==> src/rtl/uart_arb_pkg.sv <==
// uart_arb_pkg
// Shared definitions for the uart_tx arbiter: the arbiter state encoding,
// the default byte width and the default busy-timeout budget.
// No ports; imported by uart_tx_arbiter.
package uart_arb_pkg;

  localparam int NUM_DATA_BITS        = 8;
  localparam int DEFAULT_BUSY_TIMEOUT = 64;

  typedef enum logic [1:0] {
    IDLE      = 2'd0,
    ACCEPT    = 2'd1,
    START     = 2'd2,
    WAIT_DONE = 2'd3
  } arb_state_e;

endpackage

==> src/rtl/rr_picker.sv <==
// rr_picker
// Combinational round-robin selector. Starting at index rr_ptr and searching
// upward with wrap-around, returns the first requester whose valid is set.
//   req_valid  in   NUM_REQ  per-requester valid
//   rr_ptr     in   PTR_W    highest-priority index for this search
//   pick       out  NUM_REQ  one-hot winner (0 when nothing is valid)
//   any_valid  out  1        at least one requester is valid
module rr_picker #(
  parameter int NUM_REQ = 2,
  parameter int PTR_W   = (NUM_REQ > 1) ? $clog2(NUM_REQ) : 1
) (
  input  logic [NUM_REQ-1:0] req_valid,
  input  logic [PTR_W-1:0]   rr_ptr,
  output logic [NUM_REQ-1:0] pick,
  output logic               any_valid
);

  logic [NUM_REQ-1:0] rot;
  logic [NUM_REQ-1:0] rot_pick;

  always_comb begin
    // Rotate so rr_ptr lands on bit 0; the lowest set bit is then the winner.
    rot      = NUM_REQ'({req_valid, req_valid} >> rr_ptr);
    rot_pick = rot & (~rot + NUM_REQ'(1));
    // Rotate the winner back: shift the doubled vector left and keep the top half.
    pick      = NUM_REQ'(({rot_pick, rot_pick} << rr_ptr) >> NUM_REQ);
    any_valid = |req_valid;
  end

endmodule

==> src/rtl/uart_tx_arbiter.sv <==
// uart_tx_arbiter
// Shares one uart_tx transmitter between NUM_REQ byte-stream requesters.
// Ownership is granted round-robin per packet; the owner keeps the
// transmitter until its last byte completes. Each byte is driven through
// the uart_tx write/busy/done handshake with a busy-timeout guard.
//   clk50      in   1                  system clock
//   reset      in   1                  asynchronous active-high reset
//   req_valid  in   NUM_REQ            per-requester byte valid
//   req_data   in   NUM_REQ*DATA_BITS  requester i at [i*DATA_BITS +: DATA_BITS]
//   req_last   in   NUM_REQ            byte is the last of its packet
//   req_ready  out  NUM_REQ            byte accepted when valid && ready
//   grant      out  NUM_REQ            one-hot current owner, 0 when idle
//   pause      in   1                  blocks new grants, never splits a packet
//   tx_write   out  1                  uart_tx write strobe
//   tx_byte    out  DATA_BITS          uart_tx data
//   tx_busy    in   1                  uart_tx busy
//   tx_done    in   1                  uart_tx done
//   tx_error   in   1                  uart_tx error
//   arb_error  out  1                  sticky: busy timeout or tx_error seen
//   pkt_done   out  1                  one-cycle pulse after a packet's last byte
module uart_tx_arbiter
  import uart_arb_pkg::*;
#(
  parameter int NUM_REQ      = 2,
  parameter int DATA_BITS    = NUM_DATA_BITS,
  parameter int BUSY_TIMEOUT = DEFAULT_BUSY_TIMEOUT
) (
  input  logic                           clk50,
  input  logic                           reset,
  input  logic [NUM_REQ-1:0]             req_valid,
  input  logic [NUM_REQ*DATA_BITS-1:0]   req_data,
  input  logic [NUM_REQ-1:0]             req_last,
  output logic [NUM_REQ-1:0]             req_ready,
  output logic [NUM_REQ-1:0]             grant,
  input  logic                           pause,
  output logic                           tx_write,
  output logic [DATA_BITS-1:0]           tx_byte,
  input  logic                           tx_busy,
  input  logic                           tx_done,
  input  logic                           tx_error,
  output logic                           arb_error,
  output logic                           pkt_done
);

  localparam int PTR_W = (NUM_REQ > 1) ? $clog2(NUM_REQ) : 1;
  localparam int CNT_W = $clog2(BUSY_TIMEOUT + 1);

  arb_state_e           state_q, state_d;
  logic [PTR_W-1:0]     rr_ptr_q, rr_ptr_d;
  logic [NUM_REQ-1:0]   grant_q, grant_d;
  logic [PTR_W-1:0]     gidx_q, gidx_d;
  logic [DATA_BITS-1:0] tx_byte_q, tx_byte_d;
  logic                 last_q, last_d;
  logic [CNT_W-1:0]     cnt_q, cnt_d;
  logic                 busy_prev_q, busy_prev_d;
  logic                 arb_error_q, arb_error_d;
  logic                 pkt_done_q, pkt_done_d;

  logic [NUM_REQ-1:0]   pick;
  logic                 any_valid;
  logic [PTR_W-1:0]     pick_idx;
  logic [PTR_W-1:0]     next_ptr;
  logic [DATA_BITS-1:0] req_bytes [NUM_REQ];
  logic                 complete;

  // Unpack the flat data bus into one byte per requester.
  for (genvar gi = 0; gi < NUM_REQ; gi++) begin : g_unpack
    assign req_bytes[gi] = req_data[gi*DATA_BITS +: DATA_BITS];
  end

  rr_picker #(
    .NUM_REQ (NUM_REQ),
    .PTR_W   (PTR_W)
  ) u_picker (
    .req_valid (req_valid),
    .rr_ptr    (rr_ptr_q),
    .pick      (pick),
    .any_valid (any_valid)
  );

  // Keep the owner's index alongside its one-hot grant so the data mux and
  // the pointer advance need no encoder on the registered path.
  always_comb begin
    pick_idx = '0;
    for (int i = 0; i < NUM_REQ; i++) begin
      if (pick[i]) pick_idx = PTR_W'(i);
    end
  end

  assign next_ptr = (gidx_q == PTR_W'(NUM_REQ - 1)) ? '0 : gidx_q + PTR_W'(1);

  // A transfer finishes on busy falling or an explicit done strobe.
  assign complete = (busy_prev_q && !tx_busy) || tx_done;

  always_comb begin
    state_d     = state_q;
    rr_ptr_d    = rr_ptr_q;
    grant_d     = grant_q;
    gidx_d      = gidx_q;
    tx_byte_d   = tx_byte_q;
    last_d      = last_q;
    cnt_d       = cnt_q;
    busy_prev_d = tx_busy;
    arb_error_d = arb_error_q;
    pkt_done_d  = 1'b0;

    case (state_q)
      IDLE: begin
        if (!pause && any_valid) begin
          grant_d = pick;
          gidx_d  = pick_idx;
          state_d = ACCEPT;
        end
      end

      ACCEPT: begin
        if (req_valid[gidx_q]) begin
          tx_byte_d = req_bytes[gidx_q];
          last_d    = req_last[gidx_q];
          cnt_d     = '0;
          state_d   = START;
        end
      end

      START: begin
        if (tx_busy) begin
          cnt_d   = '0;
          state_d = WAIT_DONE;
        end else if (cnt_q == CNT_W'(BUSY_TIMEOUT - 1)) begin
          // uart_tx never took the byte: drop the rest of this packet and
          // move priority past the stalled owner.
          arb_error_d = 1'b1;
          grant_d     = '0;
          rr_ptr_d    = next_ptr;
          cnt_d       = '0;
          state_d     = IDLE;
        end else begin
          cnt_d = cnt_q + CNT_W'(1);
        end
      end

      WAIT_DONE: begin
        if (complete) begin
          if (tx_error) arb_error_d = 1'b1;
          if (last_q) begin
            pkt_done_d = 1'b1;
            grant_d    = '0;
            rr_ptr_d   = next_ptr;
            state_d    = IDLE;
          end else begin
            state_d = ACCEPT;
          end
        end
      end

      default: state_d = IDLE;
    endcase
  end

  always_ff @(posedge clk50 or posedge reset) begin
    if (reset) begin
      state_q     <= IDLE;
      rr_ptr_q    <= '0;
      grant_q     <= '0;
      gidx_q      <= '0;
      tx_byte_q   <= '0;
      last_q      <= 1'b0;
      cnt_q       <= '0;
      busy_prev_q <= 1'b0;
      arb_error_q <= 1'b0;
      pkt_done_q  <= 1'b0;
    end else begin
      state_q     <= state_d;
      rr_ptr_q    <= rr_ptr_d;
      grant_q     <= grant_d;
      gidx_q      <= gidx_d;
      tx_byte_q   <= tx_byte_d;
      last_q      <= last_d;
      cnt_q       <= cnt_d;
      busy_prev_q <= busy_prev_d;
      arb_error_q <= arb_error_d;
      pkt_done_q  <= pkt_done_d;
    end
  end

  assign req_ready = (state_q == ACCEPT) ? grant_q : '0;
  // Drop the strobe as soon as uart_tx reports busy so it sees one write per byte.
  assign tx_write  = (state_q == START) && !tx_busy;
  assign tx_byte   = tx_byte_q;
  assign grant     = grant_q;
  assign arb_error = arb_error_q;
  assign pkt_done  = pkt_done_q;

endmodule

==> config.mk <==
export PLATFORM = asap7
export DESIGN_NAME = uart_tx_arbiter
export DESIGN_NICKNAME = d
export VERILOG_FILES = /design/src/rtl/uart_arb_pkg.sv /design/src/rtl/rr_picker.sv /design/src/rtl/uart_tx_arbiter.sv
export SDC_FILE = /design/constraint.sdc
export NUM_CORES = 1
export LEC_CHECK = 0
export ABC_AREA = 1
export BUFFER_PORTS_ARGS = -buffer_cell BUFx2_ASAP7_75t_R
export CAP_MARGIN = 20
export CORE_ASPECT_RATIO = 0.75
export CORE_MARGIN = 1
export CORE_UTILIZATION = 45
export CORNER = BC
export CTS_BUF_LIST = BUFx8_ASAP7_75t_R
export DETAILED_ROUTE_END_ITERATION = 8
export PLACE_DENSITY = 0.72
export SLEW_MARGIN = 5
export SYNTH_ARGS = -nofsm -noshare
export SYNTH_HDL_FRONTEND = slang
export SYNTH_SLANG_ARGS = --single-unit
==> constraint.sdc <==
# times in ps, capacitances in fF
create_clock -name clk50 -period 190 [get_ports clk50]
set_clock_uncertainty 20 [all_clocks]
set_input_delay 38 -clock clk50 [delete_from_list [all_inputs] [get_ports clk50]]
set_output_delay 38 -clock clk50 [all_outputs]
set_load 2 [all_outputs]
**Yosys cells after proc, flatten, opt, wreduce, memory -nomap -nowiden**

Index checks and enable logic that the tools add are counted.

- Output and inout bits: 15
- Flip-flop bits (word level): 25

- Bitwise gates (word level): 3
- Shift-type cells: 2
- Equality and inequality tests: 12
- Add/subtract/negate cells: 3
- Mux-type cells: 39
- $lt $le $gt $ge: 2
- Reductions and logical operators: 18

Operator list:

| kind | count |
|---|---|
| $mux 8 | 3 |
| $mux 7 | 3 |
| $mux 2 | 10 |
| $mux 1 | 18 |
| $ne 2x2->1 const B | 7 |
| $pmux 7 s2 | 1 |
| $reduce_and 5->1 | 2 |
| $pmux 2 s4 | 1 |
| $add 7x1->7 const B | 1 |
| $eq 7x6->1 const B | 1 |
| $pmux 2 s3 | 1 |
| $reduce_and 2->1 | 3 |
| $reduce_and 6->1 | 1 |
| $eq 2x2->1 const B | 2 |
| $pmux 1 s2 | 2 |
| $reduce_and 4->1 | 1 |
| $reduce_bool 2->1 | 2 |
| $shl 4x1->4 | 1 |
| $shr 4x1->2 | 1 |
| $logic_and 1x1->1 | 3 |
| $ne 3x3->1 const B | 1 |
| $reduce_bool 3->1 | 1 |
| $add 2x1->2 const B | 1 |
| $and 2x2->2 | 1 |
| other kinds (10) | 11 |

**Logic depth before layout (Yosys ltp)**

Gate-level depths: netlist of the first run.

- Depth after elaboration: 7
- Mapped depth: 7
- Mapped depth without buffers: 7

**Cells and area by module**

Synthesis of the first run repeated with hierarchy kept, for this count alone.

- Cell total of the unflattened synthesis: 178
- Area, all modules: 23.838 sq um

By module, submodules not included:

| module | cells each | times used | area each (sq um) |
|---|---|---|---|
| uart_tx_arbiter | 172 | 1 | 23.357 |
| rr_picker | 6 | 1 | 0.481 |

**Worst setup path before layout of the first run**

Ideal clock, no wire load.

- Path type: register -> register
- From: register state_q[1]
- To: register cnt_q[4]
- Required time: 154.5 ps
- Path slack: -5.6 ps
- Data arrival time: 160.1 ps
- Setup time: 15.5 ps
- Cell stages (with the launch flop): 6
- Buffers on the path: 1
- Period minus slack after synthesis: 195.6 ps
- Cells stage by stage: DFFASRHQNx1 > NAND2x2 > NOR2x2 > AO21x1 > BUFx6f > OAI21x1

- Word-level cells in the longest chain between the ends: 3
- Elaborated cells between the ends (all ways): 6

Ends and longest elaborated chain:

| element | RTL line | text |
|---|---|---|
| from (decl) | uart_tx_arbiter.sv:48 | `arb_state_e state_q, state_d;` |
| from (signal assigned) | uart_tx_arbiter.sv:173 | `state_q <= state_d;` |
| $eq 2x1->1 / $eq 2x2->1 (equally long branches) | uart_tx_arbiter.sv:107 | `case (state_q)` |
| $ne 2x2->1 (no source line) / $reduce_bool 2->1 (equally long branches) | -- |  |
| $reduce_and 2->1 (no source line) | -- |  |
| to (signal assigned) | uart_tx_arbiter.sv:179 | `cnt_q <= cnt_d;` |
| to (decl) | uart_tx_arbiter.sv:54 | `logic [CNT_W-1:0] cnt_q, cnt_d;` |

Parallel ways exist; a longest one is shown, timed or not.
A chain may end at the register's enable or synchronous reset.

**Worst setup path after layout of the first run**

- From: register state_q[1]
- To: output tx_write

- Word-level cells in the longest chain between the ends: 2

Ends and longest elaborated chain:

| element | RTL line | text |
|---|---|---|
| $eq 2x2->1 | uart_tx_arbiter.sv:188 | `assign tx_write = (state_q == START) && !tx_busy;` |
| $logic_and 1x1->1 | uart_tx_arbiter.sv:188 |  |
| to (decl) | uart_tx_arbiter.sv:36 | `output logic tx_write,` |

Every way passes these cells.

==> reports/qor.csv, run 1 <==
metric,value,unit
PwrDens,39000,mW/mm^2
Yosys Warn Count,1,
slew of the pin with the lowest slew margin,55.4,ps
Sw Share,41.6,%
Fin. Hold Viols,0,
top routing layer in use,M5,
CTS tree,built,
part of the power in registers,26.2,%
WP buf/inv,3,
Max Cap Viol,0,
Final setup viols,6,
Comb pwr share,62.6,%
Arrival @ worst endpoint,135,ps
"Top cell by count, worst path",BUFx6f,
core region area,48.1,sq um
number of global-route vias before repair,1596,
Yosys cell types,24,
clock power share,11.2,%
Core Rows,22,
antenna cells,0,
M4 routed WL,43,um
Die X-Extent,10.1,um
synthesis-stage register bit count,25,
Max clock buf depth,2,
CP Launch Type,flip-flop,
Static Leak,15.8,nW
number of port buffers,40,
routed len/inst,1.37,um
fin nets,289,
Final Power,1.19,mW
Tot GR Track Use,6.53,%
maximum VDD drop,11600,uV
Worst-Skew Late Latency,35,ps
M2 Wirelength,172,um
Layout area overhead,35.8,%
number of remaining DRC errors,0,
fraction of layout cells with a size suffix above 1,37.0,%
"most common cell after layout, fill and taps aside",BUFx2,
clock-pin slew on the worst setup and hold paths,13,ps
cells along the critical path,BUFx6f -> INVx6 -> AND3x4 -> BUFx6f,
Yosys top cell area share,42.3,%
Routed WL,418,um
CTS Sinks,25,
Final HPWL DP,307,um
DR vias/cell,5.44,
Top-Level Pins,41,
Num CTS Buffers,3,
# H-tree levels,1,
first-pass GRT wire length,681,um
final-report max-slew violation count,0,
largest cells by area after synthesis,"DFFASRHQNx1 (42%), AO21x1 (9.0%), NAND2x1 (7.8%), NOR2x1 (7.8%), OAI21x1 (7.8%)",
Internal,0.693,mW
syn_area_per_cell,0.130,sq um
final worst-path cycle share,102,%
initial DRC count,27,
R2R setup slack,-2,ps
vias,1664,
Hold Path Class,primary input to flip-flop,
critical path's top delay family,flip-flops,
fillcell total,276,
root buffer cell,BUFx8,
FMAX,5170,MHz
Post-Layout Inst Area,30.4,sq um
outcome,"complete, but fails checks",
Final ANT Viol Nets,0,
largest stage delay on the critical path,42,ps
WP data required,132,ps
sw power,0.493,mW
largest net degree at the start of global routing,26,
DR WL M3,174,um
slowest CP cell,DFFASRHQNx1,
grt ovf,0,
Post-Synthesis Cells,172,
critical path class,flip-flop to primary output,
"critical path fanouts, max",5,
"Seq/Total Area, Yosys",42.3,%
Synth area leader,DFFASRHQNx1,
DRT Pass-1 Iters,2,
failing checks,setup timing,
Area after DPL,28.6,sq um
Die Footprint,82.3,sq um
fin crit period,193,ps
Relative slew margins,82.7,%
crit end category,primary output,
most frequent cells in the layout,"BUFx2 (39), INVx1 (29), DFFASRHQNx1 (25), TIEHIx1 (25), BUFx3 (25)",
RSZ-0062 raised after global routing,true,
Initial Util,46.6,%
synthesized area,22.4,sq um
Die Ht,8.11,um
setup ws final,-3.38,ps
gpl congestion,0.514,
## worst reg2reg max path, delay by kind of cell, from the launching register on
| family | cells | stage delay (ps) |
|---|---|---|
| buffers and inverters | 3 | 49 |
| AND/OR/NAND/NOR | 4 | 52 |
| flip-flops | 1 | 49 |
| AO/OA/AOI/OAI | 1 | 10 |
## cell families (layout without fill, tap and decap cells)
logic type | after synthesis | count (layout) | synth area share (%)
buffers and inverters | 36 | 102 | 8.85
AOI/OAI and AO/OA | 45 | 45 | 20.8
other | 1 | 25 | 0.195
and+or+nand+nor | 62 | 62 | 25.7
DFF | 25 | 25 | 42.3
xor gates and xnor gates | 3 | 3 | 2.15
## repair_timing
| item | CTS | global route |
|---|---|---|
| setup buffers | 8 | 2 |
| hold buffers | 2 | 0 |
| endpoints found under the hold margin | 1 | 0 |
| resized for setup | 10 | 2 |
| setup endpoints to repair | 3 | 21 |
| pin swaps | 2 | 2 |
## synth_stat cells
master,count
INVx1,28
DFFASRHQNx1,25
AO21x1,23
NAND2x1,20
NOR2x1,20
OAI21x1,15
AND2x2,11
AND3x1,4
AOI21x1,4
XOR2x2,3
BUFx3,2
BUFx6f,2
NAND2x2,2
NAND3x1,2
OA21x2,2
AO31x2,1
BUFx2,1
INVx2,1
INVx3,1
INVx4,1
NOR2x2,1
OR2x2,1
OR4x1,1
TIEHIx1,1
## worst paths after layout
| path | from | endpoint | cells after the start |
|---|---|---|---|
| worst max-delay path | state_q[1] | tx_write | 4 |
| worst min-delay path | tx_done | pkt_done | 4 |
| worst max register to register | state_q[0] | rr_ptr_q | 8 |
| worst min register to register | cnt_q[6] | cnt_q[6] | 1 |
| max in group asynchronous | reset | tx_byte[2] | 3 |
| min in group asynchronous | reset | tx_byte[1] | 3 |
## sequential cells by signal, indices dropped and copies added, names as in the netlist
register and cells:
pkt_done 1, rr_ptr_q 1, cnt_q 7, tx_byte 8, last_q 1, busy_prev_q 1, arb_error 1, grant 2
gidx_q 1, state_q 2
## routing by layer
layer | GRT usage, % | vias to the layer above
M1 | - | 687
M2 | 15.8 | 865
M3 | 11.0 | 81
M4 | 2.27 | 31
M5 | 3.58 | 0
M6 | 0 | 0
M7 | 0 | -
## layout make-up
cell class	count	area [sq um]	share of cell area [%]
clock inverters	1	0.0437	0.144
multi-input cells	110	11.1	36.5
repair buffers	67	5.44	17.9
tie cells	25	1.09	3.59
inverters	31	1.47	4.84
flip-flops and latches	25	9.48	31.1
well taps	44	1.28	4.22
clock buffers	3	0.525	1.72
## power by group through the flow
| stage | Combinational (mW) | Clock [mW] | Sequential, mW |
|---|---|---|---|
| 3_5_place_dp | 0.661 | 0 | 0.317 |
| 3_3_place_gp | 0.660 | 0 | 0.316 |
| 2_1_floorplan | 0.527 | 0 | 0.329 |
| 6_report | 0.743 | 0.133 | 0.311 |
| 4_1_cts | 0.724 | 0.136 | 0.311 |
| 5_1_grt | 0.777 | 0.142 | 0.314 |
## stage by stage
step / utilization [%] / hold slack [ps] / setup slack [ps] / cells / TNS (ps)
3_3_place_gp: 59.4 / 19.4 / 7.42 / 291 / 0
3_5_place_dp: 59.4 / 19.9 / 4.23 / 291 / 0
5_1_grt: 63.2 / 5.25 / -6.27 / 306 / -34.0
4_1_cts: 62.8 / 4.34 / -4.43 / 304 / -8.64
6_report: 63.2 / 4.13 / -3.38 / 306 / -7.65
2_1_floorplan: - / 8.03 / -4.45 / 196 / -35.2
No activity file was read; power rests on OpenSTA's default activity.
==> run 2, diff against run 1 <==
- CORE_MARGIN: 1 -> not set
- SYNTH_HIERARCHICAL: not set -> 1
- SYNTH_MINIMUM_KEEP_SIZE: not set -> 0
==> run 2 against run 1 <==
The run still ends with setup timing unresolved. Die area up 4.9%. Non-clock buffer count up 6. Power up 9.0%. Highest routed layer unchanged.
==> reports/qor.csv, run 2 <==
metric,value,unit,change
routed len/inst,1.36,um,-0.40%
sw power,0.551,mW,+12%
WP buf/inv,3,,unchanged
most frequent cells after synthesis,"INVx1 (28), DFFASRHQNx1 (25), NOR2x1 (20)",,
ys flop type,DFFASRHQNx1,,
vias,1703,,+2.3%
number of port buffers,40,,unchanged
Num CTS Buffers,3,,unchanged
maximum VDD drop,12000,uV,+4.2%
"critical path fanouts, max",4,,-1
Yosys Warn Count,33,,+32
Sw Share,42.6,%,+1.0 points
DP Worst Slack,-0.328,ps,-4.56 ps
CTS tree,built,,
Die Ht,8.30,um,+2.4%
antenna cells,0,,unchanged
clock-pin slew on the worst setup and hold paths,15,ps,+3 ps
Final Power,1.29,mW,+9.0%
FMAX,5000,MHz,-3.3%
fin nets,300,,+3.8%
cells along the critical path,BUFx6f -> INVx8 -> AND3x4 -> BUFx6f,,
Top-Level Pins,41,,unchanged
final-report max-slew violation count,0,,unchanged
RSZ-0062 raised after global routing,true,,
Hold Path Class,primary input to asynchronous set/reset pin,,
"Top cell by count, worst path",BUFx6f,,
Internal,0.742,mW,+7.1%
Setup crit start,state_q[1],,
RR Startpoint,state_q[1],,
critical path's top delay family,flip-flops,,
# H-tree levels,1,,unchanged
first-pass GRT wire length,730,um,+7.2%
part of the power in registers,24.8,%,-1.4 points
Tot GR Track Use,6.50,%,-0.025 points
core region area,52.0,sq um,+8.0%
initial DRC count,14,,-48%
Arrival @ worst endpoint,142,ps,+7 ps
share of flip-flops with an asynchronous set or reset,100,%,unchanged
Post-Synthesis Cells,178,,+3.5%
max reg flops,8,,unchanged
Die Footprint,86.4,sq um,+4.9%
most frequent cells in the layout,"BUFx2 (39), BUFx3 (27), INVx1 (26)",,
Hold Slack,3.14,ps,-0.991 ps
synthesis-stage register bit count,25,,unchanged
gpl congestion,0.511,,-0.54%
Initial Util,45.9,%,-0.71 points
CP Launch Type,flip-flop,,
outcome,"complete, but fails checks",,
M4 routed WL,47,um,+9.3%
Core Rows,23,,+4.5%
Fin. Hold Viols,0,,unchanged
dpl cells,298,,+2.4%
Static Leak,17.7,nW,+12%
Worst-Skew Late Latency,36,ps,+2 ps
Die X-Extent,10.4,um,+2.5%
failing checks,setup timing,,
Layout area overhead,36.0,%,
"Seq/Total Area, Yosys",39.8,%,-2.5 points
clock power share,11.2,%,about the same
largest stage delay on the critical path,47,ps,+5 ps
Area after DPL,29.9,sq um,+4.5%
syn_area_per_cell,0.134,sq um,+2.8%
Relative slew margins,82.3,%,-0.42 points
root buffer cell,BUFx8,,
PwrDens,39900,mW/mm^2,+2.3%
setup tns final,-69.2,ps,-61.5 ps
Yosys cell types,27,,+13%
Comb pwr share,64.0,%,+1.4 points
slowest CP cell,DFFASRHQNx1,,
Max clock buf depth,2,,unchanged
grt ovf,0,,unchanged
largest cells by area after synthesis,"DFFASRHQNx1 (40%), NOR2x1 (7.3%), AO21x1 (7.0%), NAND2x1 (7.0%), OAI21x1 (5.9%)",,
WP data required,132,ps,about the same
fin crit period,200,ps,+6.52 ps
slew of the pin with the lowest slew margin,56.7,ps,+1.34 ps
crit end category,primary output,,
setup ws final,-9.90,ps,-6.52 ps
Final ANT Viol Nets,0,,unchanged
largest net degree at the start of global routing,26,,unchanged
DR WL M3,206,um,+18%
final worst-path cycle share,105,%,+3.4 points
"most common cell after layout, fill and taps aside",BUFx2,,
Routed WL,434,um,+3.8%
fraction of layout cells with a size suffix above 1,41.4,%,+4.4 points
M2 Wirelength,163,um,-5.2%
Final setup viols,10,,+4
Final Core Density,62.4,%,-0.86 points
synthesized area,23.8,sq um,+6.4%
DR vias/cell,5.34,,-1.8%
Yosys top cell area share,39.8,%,-2.5 points
most numerous cell in the Yosys netlist,INVx1,,
Final HPWL DP,330,um,+7.5%
number of global-route vias before repair,1648,,+3.3%
DRT Pass-1 Iters,3,,+1
critical path class,flip-flop to primary output,,
Layout Cells excl Fill,319,,+4.2%
number of remaining DRC errors,0,,unchanged
Post-Layout Inst Area,32.4,sq um,+6.6%
Max Cap Viol,0,,unchanged
Synth area leader,DFFASRHQNx1,,
fillcell total,259,,-6.2%
CTS Sinks,25,,unchanged
==> run 2: cell types whose count changed after synthesis, moves of 2 or more <==
cell and delta:
AO21x1 -4, OAI22x1 +4, NOR2x2 +3, OAI21x1 -3
INVx2 +2, XNOR2x2 +2
==> run 2: final timing paths <==
kind                       slack (ps)         end  depth (start not counted)
setup / recovery                  -10    tx_write                          4
hold / removal                      3  tx_byte[2]                          3
setup reg to reg                   -8    grant[1]                          9
hold reg to reg                    17   arb_error                          1
max in group asynchronous         132    cnt_q[0]                          3
min in group clk50                  4      last_q                          3
==> run 2: cell families after synthesis <==
logic type / count (synthesis) / share of synthesized area (%)
flip-flops: 25 / 39.8
other: 1 / 0.183
buffers and inverters: 39 / 10.5
XOR/XNOR: 5 / 3.36
AND/OR/NAND/NOR: 66 / 27.2
AO/OA/AOI/OAI: 42 / 19.1
==> run 2: worst min-delay path, delay by kind of cell <==
family | cells | cell delay [ps]
buffers and inverters | 3 | 43
==> run 2: final cells by class <==
type,instances,area [sq um],area share (%)
Tap cell,46,1.34,4.14
Timing Repair Buffer,73,6.23,19.2
Tie cell,25,1.09,3.37
Clock buffer,3,0.525,1.62
Inverter,33,1.66,5.13
Multi-Input combinational cell,113,12.0,37.0
Clock inverter,1,0.102,0.315
Sequential cell,25,9.48,29.2
==> run 2: timing repair <==
item                                   4_1_cts  5_1_grt
endpoints found under the hold margin        1        0
setup endpoints to repair                    5       13
pin swaps                                    6        5
hold buffers                                 2        0
setup buffers                                9        6
resized for setup                           11        3
==> run 2: power by group through the flow <==
stage                     combinational, mW  sequential (mW)  clock [mW]
after detailed placement              0.722            0.325           0
final                                 0.827            0.321       0.145
after floorplan                       0.604            0.327           0
after global placement                0.719            0.325           0
after global routing                  0.863            0.326       0.154
after CTS                             0.795            0.321       0.148
==> run 2: per-layer routing <==
layer | track usage [%] | vias to the layer above | part of all wire (%)
M1 | - | 713 | -
M2 | 14.0 | 873 | 38
M3 | 12.9 | 91 | 47
M4 | 3.34 | 26 | 11
M5 | 1.61 | 0 | 3.9
M6 | 0 | 0 | 0
M7 | 0 | - | 0
